==> src/rtl/ps2_key_decoder.sv <==
// Decodes PS/2 set-2 make/break/E0 byte streams from the ps2_keyboard FIFO into key state and a BCD press count.
// Latency: outputs update on the edge ending POP, two cycles after ready is sampled in IDLE; one byte per 2+POP_GAP cycles.
// Backpressure: pops only when ready=1 in IDLE, one nextdata_n low cycle per byte; ascii output enabled by PS2_DECODER_ASCII_EN.
module ps2_key_decoder #(
  parameter int unsigned POP_GAP      = 1,
  parameter int unsigned COUNT_REPEAT = 0
) (
  input  logic       clk,
  input  logic       clrn,
  input  logic [7:0] data,
  input  logic       ready,
  input  logic       overflow,
  output logic       nextdata_n,
  output logic [7:0] key_code,
  output logic       key_ext,
  output logic       key_down,
  output logic       key_event,
  output logic [7:0] count_bcd,
  output logic       err
`ifdef PS2_DECODER_ASCII_EN
  , output logic [7:0] ascii
`endif
);

  typedef enum logic [1:0] {ST_IDLE, ST_POP, ST_GAP} state_t;

  localparam logic [2:0] GAP_LAST = 3'(POP_GAP - 1);

  state_t     state_q, state_d;
  logic [7:0] byte_q, byte_d;
  logic [2:0] gap_cnt_q, gap_cnt_d;
  logic       nextdata_n_q, nextdata_n_d;
  logic [7:0] key_code_q, key_code_d;
  logic       key_ext_q, key_ext_d;
  logic       key_down_q, key_down_d;
  logic       key_event_q, key_event_d;
  logic [7:0] count_q, count_d;
  logic       err_q, err_d;
  logic       brk_pend_q, brk_pend_d;
  logic       ext_pend_q, ext_pend_d;
  logic       count_make;
  logic       same_key;
`ifdef PS2_DECODER_ASCII_EN
  logic [7:0] ascii_q, ascii_d;
`endif

  function automatic logic [7:0] bcd_inc(input logic [7:0] v);
    logic [3:0] lo;
    logic [3:0] hi;
    lo = v[3:0];
    hi = v[7:4];
    if (lo == 4'd9) begin
      lo = 4'd0;
      hi = (hi == 4'd9) ? 4'd0 : hi + 4'd1;
    end else begin
      lo = lo + 4'd1;
    end
    return {hi, lo};
  endfunction

`ifdef PS2_DECODER_ASCII_EN
  function automatic logic [7:0] ascii_of(input logic [7:0] sc);
    case (sc)
      8'h1C: return 8'h61; 8'h32: return 8'h62; 8'h21: return 8'h63; 8'h23: return 8'h64;
      8'h24: return 8'h65; 8'h2B: return 8'h66; 8'h34: return 8'h67; 8'h33: return 8'h68;
      8'h43: return 8'h69; 8'h3B: return 8'h6A; 8'h42: return 8'h6B; 8'h4B: return 8'h6C;
      8'h3A: return 8'h6D; 8'h31: return 8'h6E; 8'h44: return 8'h6F; 8'h4D: return 8'h70;
      8'h15: return 8'h71; 8'h2D: return 8'h72; 8'h1B: return 8'h73; 8'h2C: return 8'h74;
      8'h3C: return 8'h75; 8'h2A: return 8'h76; 8'h1D: return 8'h77; 8'h22: return 8'h78;
      8'h35: return 8'h79; 8'h1A: return 8'h7A;
      8'h45: return 8'h30; 8'h16: return 8'h31; 8'h1E: return 8'h32; 8'h26: return 8'h33;
      8'h25: return 8'h34; 8'h2E: return 8'h35; 8'h36: return 8'h36; 8'h3D: return 8'h37;
      8'h3E: return 8'h38; 8'h46: return 8'h39;
      default: return 8'h00;
    endcase
  endfunction
`endif

  // Pop handshake sequencing and scan-code decode; every output is taken from a flop.
  always_comb begin
    state_d      = state_q;
    byte_d       = byte_q;
    gap_cnt_d    = gap_cnt_q;
    nextdata_n_d = nextdata_n_q;
    key_code_d   = key_code_q;
    key_ext_d    = key_ext_q;
    key_down_d   = key_down_q;
    key_event_d  = 1'b0;
    count_d      = count_q;
    err_d        = err_q | overflow;
    brk_pend_d   = brk_pend_q;
    ext_pend_d   = ext_pend_q;
    count_make   = 1'b0;
    same_key     = (byte_q == key_code_q) && (ext_pend_q == key_ext_q);
`ifdef PS2_DECODER_ASCII_EN
    ascii_d      = ascii_q;
`endif
    case (state_q)
      ST_IDLE: begin
        if (ready) begin
          byte_d       = data;
          nextdata_n_d = 1'b0;
          state_d      = ST_POP;
        end
      end
      ST_POP: begin
        nextdata_n_d = 1'b1;
        gap_cnt_d    = '0;
        state_d      = ST_GAP;
        if (byte_q == 8'hE0) begin
          ext_pend_d = 1'b1;
        end else if (byte_q == 8'hF0) begin
          brk_pend_d = 1'b1;
        end else if (brk_pend_q) begin
          // Release only counts when it names the held key including its E0 flavour.
          if (same_key) key_down_d = 1'b0;
          brk_pend_d = 1'b0;
          ext_pend_d = 1'b0;
        end else begin
          if (key_down_q && same_key) begin
            // Typematic repeat of the held key.
            count_make = (COUNT_REPEAT != 0);
          end else begin
            key_code_d = byte_q;
            key_ext_d  = ext_pend_q;
            key_down_d = 1'b1;
            count_make = 1'b1;
`ifdef PS2_DECODER_ASCII_EN
            ascii_d    = ext_pend_q ? 8'h00 : ascii_of(byte_q);
`endif
          end
          brk_pend_d = 1'b0;
          ext_pend_d = 1'b0;
        end
        if (count_make) begin
          key_event_d = 1'b1;
          count_d     = bcd_inc(count_q);
        end
      end
      ST_GAP: begin
        // Let the keyboard FIFO settle its head/ready after the pop.
        if (gap_cnt_q == GAP_LAST) state_d = ST_IDLE;
        else gap_cnt_d = gap_cnt_q + 3'd1;
      end
      default: state_d = ST_IDLE;
    endcase
  end

  // State and output registers; reset discards any pending prefix.
  always_ff @(posedge clk or negedge clrn) begin
    if (!clrn) begin
      state_q      <= ST_IDLE;
      byte_q       <= 8'h00;
      gap_cnt_q    <= 3'd0;
      nextdata_n_q <= 1'b1;
      key_code_q   <= 8'h00;
      key_ext_q    <= 1'b0;
      key_down_q   <= 1'b0;
      key_event_q  <= 1'b0;
      count_q      <= 8'h00;
      err_q        <= 1'b0;
      brk_pend_q   <= 1'b0;
      ext_pend_q   <= 1'b0;
`ifdef PS2_DECODER_ASCII_EN
      ascii_q      <= 8'h00;
`endif
    end else begin
      state_q      <= state_d;
      byte_q       <= byte_d;
      gap_cnt_q    <= gap_cnt_d;
      nextdata_n_q <= nextdata_n_d;
      key_code_q   <= key_code_d;
      key_ext_q    <= key_ext_d;
      key_down_q   <= key_down_d;
      key_event_q  <= key_event_d;
      count_q      <= count_d;
      err_q        <= err_d;
      brk_pend_q   <= brk_pend_d;
      ext_pend_q   <= ext_pend_d;
`ifdef PS2_DECODER_ASCII_EN
      ascii_q      <= ascii_d;
`endif
    end
  end

  assign nextdata_n = nextdata_n_q;
  assign key_code   = key_code_q;
  assign key_ext    = key_ext_q;
  assign key_down   = key_down_q;
  assign key_event  = key_event_q;
  assign count_bcd  = count_q;
  assign err        = err_q;
`ifdef PS2_DECODER_ASCII_EN
  assign ascii      = ascii_q;
`endif

endmodule

==> config.mk <==
export PLATFORM = ihp-sg13g2
export DESIGN_NAME = ps2_key_decoder
export DESIGN_NICKNAME = d
export VERILOG_FILES = /design/src/rtl/ps2_key_decoder.sv
export SDC_FILE = /design/constraint.sdc
export NUM_CORES = 1
export LEC_CHECK = 0
export BUFFER_PORTS_ARGS = -buffer_cell sg13g2_buf_4
export CORE_MARGIN = 20
export CORE_UTILIZATION = 49
export DETAILED_ROUTE_END_ITERATION = 8
export PLACE_DENSITY = 0.73
export RECOVER_POWER = 100
export SYNTH_ARGS = -nofsm -noshare
export SYNTH_HDL_FRONTEND = slang
export SYNTH_SLANG_ARGS = --single-unit
==> constraint.sdc <==
create_clock -name clk -period 2.3 [get_ports clk]
set_input_delay 0.46 -clock clk [delete_from_list [all_inputs] [get_ports clk]]
set_output_delay 0.46 -clock clk [all_outputs]
set_load 0.05 [all_outputs]
# Yosys cells after proc, flatten, opt, wreduce, memory -nomap -nowiden
# Cells that the tools add are included.
[totals]
regBits = 36
input_bits = 12
out_inout_bits = 21
elab_cells = 73
[op_classes]
n_addsub = 3
n_eq_ne = 14
mux = 22
bitwise_logic = 5
reduce_logical = 16
[ops]
columns = ["cell", "n"]
rows = [
  ["equality test 8 bit (second input constant)", 2],
  ["two-way mux 1 bit", 14],
  ["AND reduction 2 bit", 7],
  ["inequality test 2 bit (second input constant)", 5],
  ["AND reduction 5 bit", 2],
  ["adder 4 x 1 -> 4 bit (second input constant)", 2],
  ["equality test 4 bit (second input constant)", 2],
  ["equality test 8 bit", 1],
  ["two-way mux 4 bit", 2],
  ["one-hot mux 2 bit (3 select lines)", 1],
  ["one-hot mux 3 bit (2 select lines)", 1],
  ["two-way mux 2 bit", 2],
  ["NOT 1 bit", 4],
  ["nonzero test 2 bit", 2],
  ["adder 3 x 1 -> 3 bit (second input constant)", 1],
  ["logical NOT 3 bit", 1],
  ["two-way mux 3 bit", 1],
  ["AND reduction 3 bit", 1],
  ["equality test 2 x 1 -> 1 bit (second input constant)", 1],
  ["equality test 2 bit (second input constant)", 1],
  ["logical AND 1 bit", 2],
  ["logical NOT 2 bit", 1],
  ["inequality test 2 x 1 -> 1 bit (second input constant)", 1],
  ["one-hot mux 1 bit (2 select lines)", 1],
  ["other kinds (2)", 2],
]

# Depth between registers and ports, before layout
# Gate-level depths: netlist of the first run.
[depth]
depth_word = 10
depth_mapped = 7
ltp_nobuf = 5

# Least setup slack after synthesis of the first run
# Ideal clock, no wire load.
[synth_path]
kind = "register to register"
startpoint = "register key_ext_q, in the netlist key_ext"
endpoint = "register key_code_q[1], in the netlist key_code[1]"
setup_ps = 124
t_arrival_ps = 1146
slack_ps = 1030
path_stages_with_launch = 8
path_buffers = 2
cell_sequence = "dfrbpq_1 > xor2_1 > nor4_2 > nand4_1 > buf_4 > nand2_2 > buf_8 > mux2_1"
[synth_between]
elab_chain_len = 5
[synth_lines]
columns = ["element", "line_no", "rtl"]
rows = [
  ["start, declared", "34", "logic key_ext_q, key_ext_d;"],
  ["start signal, assigned", "173", "key_ext_q <= key_ext_d;"],
  ["equality test 1 bit", "94", "same_key = (byte_q == key_code_q) && (ext_pend_q == key_ext_q);"],
  ["logical AND 1 bit", "94", ""],
  ["logical AND 1 bit", "120", "if (key_down_q && same_key) begin"],
  ["NOT 1 bit (no source line)", "--", ""],
  ["AND reduction 5 bit (no source line)", "--", ""],
  ["end signal, assigned", "172", "key_code_q <= key_code_d;"],
  ["end, declared", "33", "logic [7:0] key_code_q, key_code_d;"],
]
# Every way passes these cells.
# A chain may end at the register's enable or synchronous reset.

# Worst setup path in the final report of the first run
[layout_path]
startpoint = "register byte_q[3]"
endpoint = "register key_code_q[0], in the netlist key_code[0]"
[layout_between]
elab_chain_len = 5
[layout_lines]
columns = ["element", "line_no", "rtl"]
rows = [
  ["start, declared", "30", "logic [7:0] byte_q, byte_d;"],
  ["start signal, assigned", "169", "byte_q <= byte_d;"],
  ["equality test 8 bit", "94", ""],
  ["logical AND 1 bit", "94", ""],
  ["logical AND 1 bit", "120", ""],
  ["NOT 1 bit (no source line)", "--", ""],
  ["AND reduction 5 bit (no source line) (*)", "--", ""],
]
# Every way passes the cells marked *; elsewhere a longest branch is shown, timed or not.

==> results.json, run 1 <==
{
  "crit_path_max_fanout": 8,
  "clk_latency_ps": 220,
  "antenna_left": 0,
  "cp_data_arrival_time_ps": 1880,
  "period_minus_slack_ps": 1780,
  "syn_inst": 146,
  "cts_buffers": 9,
  "clock_sinks": 36,
  "fin_skew_ps": 3.96,
  "area_growth_pct": 14.7,
  "p_leak_nw": 171,
  "setup_violations": 0,
  "rsz0062_at_grt": "no",
  "drt_iter0_drc": 57,
  "core_sq_um": 5910,
  "postCtsSetupBuffers": 0,
  "cts_hold_buf": 0,
  "power_density_nw_per_um2": 607,
  "drv_fanout": 0,
  "std_cell_rows": 20,
  "ys_warn_count": 1,
  "yosysTopAreaCell": "dfrbpq_1",
  "synth_area_leaders": "dfrbpq_1, mux2_1, xor2_1",
  "grt_pass1_wl_um": 8200,
  "nNetsFinal": 205,
  "slew_headroom": 0.844,
  "n_antenna_cell": 0,
  "drt-total-wl_um": 5080,
  "dieArea_sq_um": 14100,
  "hold_path_class": "flip-flop to flip-flop",
  "grt_use_total": 0.0539,
  "die_w_um": 119,
  "clk_path_buf_depth": 2,
  "netlist_area_sq_um": 3040,
  "synthDistinctLibCells": 29,
  "cp_data_required_time_ps": 2400,
  "hpwl_um": 3970,
  "path_clk_slew_ps": 40,
  "syn_nets": 158,
  "peakVddDrop_mv": 2.43,
  "grt_pass1_vias": 1260,
  "gp_congestion": 0.506,
  "h-tree-depth": 3,
  "synth_seq_cells": 36,
  "grt-ovfl-total": 0,
  "start_util": 0.513,
  "wl_per_cell_um": 26.1,
  "period_share": 0.773,
  "drcViolationCount": 0,
  "antenna_found_initial": 0,
  "avgSynthCellArea_sq_um": 20.8,
  "fmax_ghz": 0.562,
  "worst_pin_slew_ps": 392,
  "grt_max_degree": 9,
  "worstSetupPathType": "flip-flop to flip-flop",
  "die_h_um": 119,
  "final_util": 0.589,
  "num_vias": 1190,
  "cp-start-kind": "flip-flop",
  "outcome": "complete, no violations",
  "synth_top_area_frac": 0.581,
  "drive_above_1_share": 0.108,
  "routed-wl-metal4_um": 97,
  "cts_tree": "built",
  "drv_slew": 0,
  "maxCapViolCount": 0,
  "cts-root-buf": "buf_4",
  "port_buffers": 32,
  "detail_route.vias_per_cell": 6.10,
  "wl_metal3_um": 2160,
  "critPathCaptureType": "flip-flop",
  "drtPass1Iterations": 4,
  "taps": 0,
  "metal2_length_um": 2820,
  "seq_area_frac_synth": 0.581,
  "tns_ps": 0,
  "pin_count": 33,
  "cts_resized": 0,
  "finalHoldViolations": 0
}
cell usage after synthesis:
library cell and instances:
a22oi_1 2, a21o_1 1, xor2_1 9, nor3_1 5, nor4_2 1, xnor2_1 4, nand2_1 7, a21oi_1 7
and4_1 1, buf_1 1, nand3_1 2, dfrbpq_1 36, mux2_1 18, nor3_2 2, nor2_1 10, inv_1 8
nand2_2 1, nor2b_1 6, buf_4 2, inv_2 1, nand2b_1 1, nand4_1 6, nor4_1 2, and2_1 1
o21ai_1 5, nand3b_1 3, mux2_2 1, or2_1 2, buf_8 1
report_power, final:
group	switching [W]	internal [W]	total [W]
combinational	0.000387	0.000221	0.000608
clock	0.000141	0.000148	0.000290
sequential	0.000123	0.00109	0.00122
through the flow:
stage	power (W)	cells	worst slack, ps	hold WS (ps)	area [sq um]
floorplan	0.00168	146	1030	281	3040
global placement	0.00192	182	731	290	3500
detailed placement	0.00194	182	657	300	3500
CTS	0.00224	195	644	312	3650
global route	0.00221	195	390	337	3480
finish	0.00211	195	521	307	3480
placed cells by master (no fill, tap or decap), types with 6 or more instances in the layout:
master    synthesis  layout
nand2_1           7       8
nor2_1           10      10
a21oi_1           7       7
inv_1             8      13
dfrbpq_1         36      36
nand4_1           6       6
xor2_1            9       9
mux2_1           18      18
nor2b_1           6       6
buf_4             2      18
buf_1             1      29
state kept, by name (all words and copies together), names as in the netlist:
name and count:
key_down 1, key_ext 1, gap_cnt_q 3, key_event 1
byte_q 8, state_q 2, count_bcd 8, brk_pend_q 1
err 1, key_code 8, ext_pend_q 1, nextdata_n 1
area by class of cell:
type,instances,area [sq um]
clock buffers,9,131
clock inverters,4,21.8
fillers,302,2430
inverters,9,49.0
multi-input cells,97,1150
flip-flops and latches,36,1760
repair buffers,40,370
path summary, 6_finish.rpt:
path,start,to,slack [ps],cells past startpoint
min in group asynchronous,clrn,byte_q[1]$_DFFE_PN0P_,750,2
max reg2reg,byte_q[3]$_DFFE_PN0P_,key_code[0]$_DFFE_PN0P_,520,6
min,nextdata_n$_DFFE_PN1P_,nextdata_n$_DFFE_PN1P_,310,2
max,byte_q[3]$_DFFE_PN0P_,key_code[0]$_DFFE_PN0P_,520,6
max in group asynchronous,clrn,count_bcd[4]$_DFFE_PN0P_,1230,3
min reg2reg,nextdata_n$_DFFE_PN1P_,nextdata_n$_DFFE_PN1P_,310,2
worst max-delay path, stage by stage (launching register included):
cell,delay (ps)
dfrbpq_1,210
xor2_1,120
nor4_1,210
nand4_1,400
nand2_1,280
buf_1,230
mux2_2,220
routing by layer:
metal,track usage,vias to the layer above,share of wire
Metal1,-,629,-
Metal2,0.142,532,0.56
Metal3,0.0808,29,0.43
Metal4,0.00102,0,0.019
Metal5,0,-,0
cell families after synthesis:
| family | after synthesis | synth area share |
|---|---|---|
| AOI/OAI and AO/OA | 15 | 0.0472 |
| xor gates and xnor gates | 13 | 0.0622 |
| and+or+nand+nor | 50 | 0.159 |
| DFF | 36 | 0.581 |
| muxes | 19 | 0.114 |
| buffers and inverters | 13 | 0.0365 |
(Power assumes the default switching activity.)
==> inputs of run 2 (changes only) <==
Settings changed: ABC_AREA set to 1.
Clock period 2.3 ns to 1.7 ns, I/O delays scaled along.
==> results.json, run 2 <==
{
  "drtPass1Iterations": 4,
  "antenna_found_initial": 0,
  "period_minus_slack_ps": 1330,
  "h-tree-depth": 3,
  "p_leak_nw": 168,
  "synth_top_area_frac": 0.582,
  "synth_area_leaders": "dfrbpq_1, nand2_1, o21ai_1",
  "cp_data_required_time_ps": 1790,
  "gr-max-usage-layer": "Metal2",
  "slew_headroom": 0.821,
  "drv_fanout": 0,
  "grt_pass1_vias": 1314,
  "syn_inst": 183,
  "layout_common_cells": "nand2_1, dfrbpq_1, buf_1",
  "antenna_left": 0,
  "fin_skew_ps": 4.09,
  "grt_use_total": 0.0548,
  "die_w_um": 119,
  "clock_sinks": 36,
  "cts_hold_buf": 0,
  "netSwitchingPower_w": 0.000834,
  "power_density_nw_per_um2": 773,
  "fmax_ghz": 0.753,
  "synth_common_cells": "nand2_1, dfrbpq_1, inv_1",
  "gp_congestion": 0.523,
  "critPathCaptureType": "flip-flop",
  "stdcell_count": 238,
  "hold_path_class": "primary input to flip-flop",
  "pwr-share-clk": 0.141,
  "dieArea_sq_um": 14100,
  "maxCapViolCount": 0,
  "wl_per_cell_um": 20.9,
  "nNetsFinal": 248,
  "ys.flop_type": "dfrbpq_1",
  "syn_nets": 195,
  "worst_pin_slew_ps": 449,
  "drv_slew": 0,
  "cts-root-buf": "buf_4",
  "cts_buffers": 9,
  "drt_iter0_drc": 64,
  "layout_setup_ws_ps": 372,
  "taps": 0,
  "std_cell_rows": 20,
  "cp_data_arrival_time_ps": 1420,
  "synth.most_common_cell": "nand2_1",
  "core_sq_um": 5910,
  "grt_max_degree": 9,
  "worstSetupPathType": "flip-flop to flip-flop",
  "n_antenna_cell": 0,
  "rsz0062_at_grt": "no",
  "synthDistinctLibCells": 21,
  "drive_above_1_share": 0.0924,
  "drcViolationCount": 0,
  "cts_tree": "built",
  "power.share.switching": 0.306,
  "seq_power_share": 0.580,
  "grt_pass1_wl_um": 8140,
  "area_growth_pct": 16.3,
  "path_clk_slew_ps": 40,
  "grt_use_metal4": 0,
  "postCtsSetupBuffers": 0,
  "use_metal3": 0.0885,
  "detail_route.vias_per_cell": 5.34,
  "outcome": "complete, no violations",
  "p_total_w": 0.00272,
  "grt-ovfl-total": 0,
  "setup_violations": 0,
  "crit_path_max_fanout": 7,
  "yosysTopAreaCell": "dfrbpq_1",
  "place_inst": 225,
  "seq_area_frac_synth": 0.582,
  "grt_util_metal2": 0.137,
  "tns_ps": 0,
  "layout_commonest_cell": "nand2_1",
  "drt-total-wl_um": 4990,
  "finalHoldViolations": 0,
  "ys_warn_count": 1,
  "clk_path_buf_depth": 2,
  "hpwl_um": 4020,
  "start_util": 0.512,
  "netlist_area_sq_um": 3030,
  "num_vias": 1270,
  "peakVddDrop_mv": 5.51,
  "pre_cts_slack_ps": 444,
  "die_h_um": 119,
  "period_share": 0.781,
  "p_comb_frac": 0.279,
  "port_buffers": 32,
  "synth_seq_cells": 36,
  "avgSynthCellArea_sq_um": 16.5,
  "cts_resized": 0,
  "p_int_w": 0.00189,
  "cp-start-kind": "flip-flop",
  "clk_latency_ps": 220,
  "pin_count": 33
}
run 2: cell type report:
type,count,area [sq um]
Multi-Input combinational cell,114,1040
Clock buffer,9,131
Inverter,30,163
Fill cell,315,2390
Sequential cell,36,1760
Clock inverter,4,21.8
Timing Repair Buffer,45,399
run 2: worst max-delay path, cell delays in order, from the launching register on:
cell and delay [ps]:
dfrbpq_1 200, xnor2_1 100, nand2_1 80, nor2_1 120, nand3_1 230, nand2_1 170
buf_1 180, nand2_1 80, o21ai_1 50
run 2: kinds of logic (layout without fill, tap and decap cells):
kind of cell              Yosys count  count (layout)  synth area share
AOI/OAI and AO/OA                  33              33             0.101
and+or+nand+nor                    68              68             0.183
DFF                                36              36             0.582
xor gates and xnor gates           13              13            0.0623
buffers and inverters              33              88            0.0719
run 2: metrics by stage:
step	utilization	area [sq um]	hold slack, ps
2_1_floorplan	-	3030	278
3_3_place_gp	0.597	3530	288
3_5_place_dp	0.597	3530	304
4_1_cts	0.623	3690	272
5_1_grt	0.595	3520	259
6_report	0.595	3520	277
run 2: power groups by stage:
stage                     Clock (W)  Sequential, W  Combinational [W]
after floorplan                   0        0.00182           0.000337
after global placement            0        0.00159           0.000855
after detailed placement          0        0.00160           0.000869
after CTS                  0.000394        0.00159           0.000873
after global routing       0.000431        0.00161           0.000831
final                      0.000385        0.00158           0.000759
run 2: final timing paths:
kind,cells after the start,startpoint,slack [ps],end
worst max-delay path,8,byte_q[6]$_DFFE_PN0P_,370,count_bcd[2]$_DFFE_PN0P_
worst min-delay path,3,data[5],280,byte_q[5]$_DFFE_PN0P_
worst max register to register,8,byte_q[6]$_DFFE_PN0P_,370,count_bcd[2]$_DFFE_PN0P_
worst min register to register,1,err$_DFF_PN0_,310,err$_DFF_PN0_
max in group asynchronous,3,clrn,840,byte_q[6]$_DFFE_PN0P_
min in group asynchronous,1,clrn,430,brk_pend_q$_DFFE_PN0P_
run 2: layer usage:
metal | vias to the layer above | wire (um)
Metal1 | 719 | -
Metal2 | 533 | 2600
Metal5 | - | 0
Metal4 | 0 | 87
Metal3 | 18 | 2300
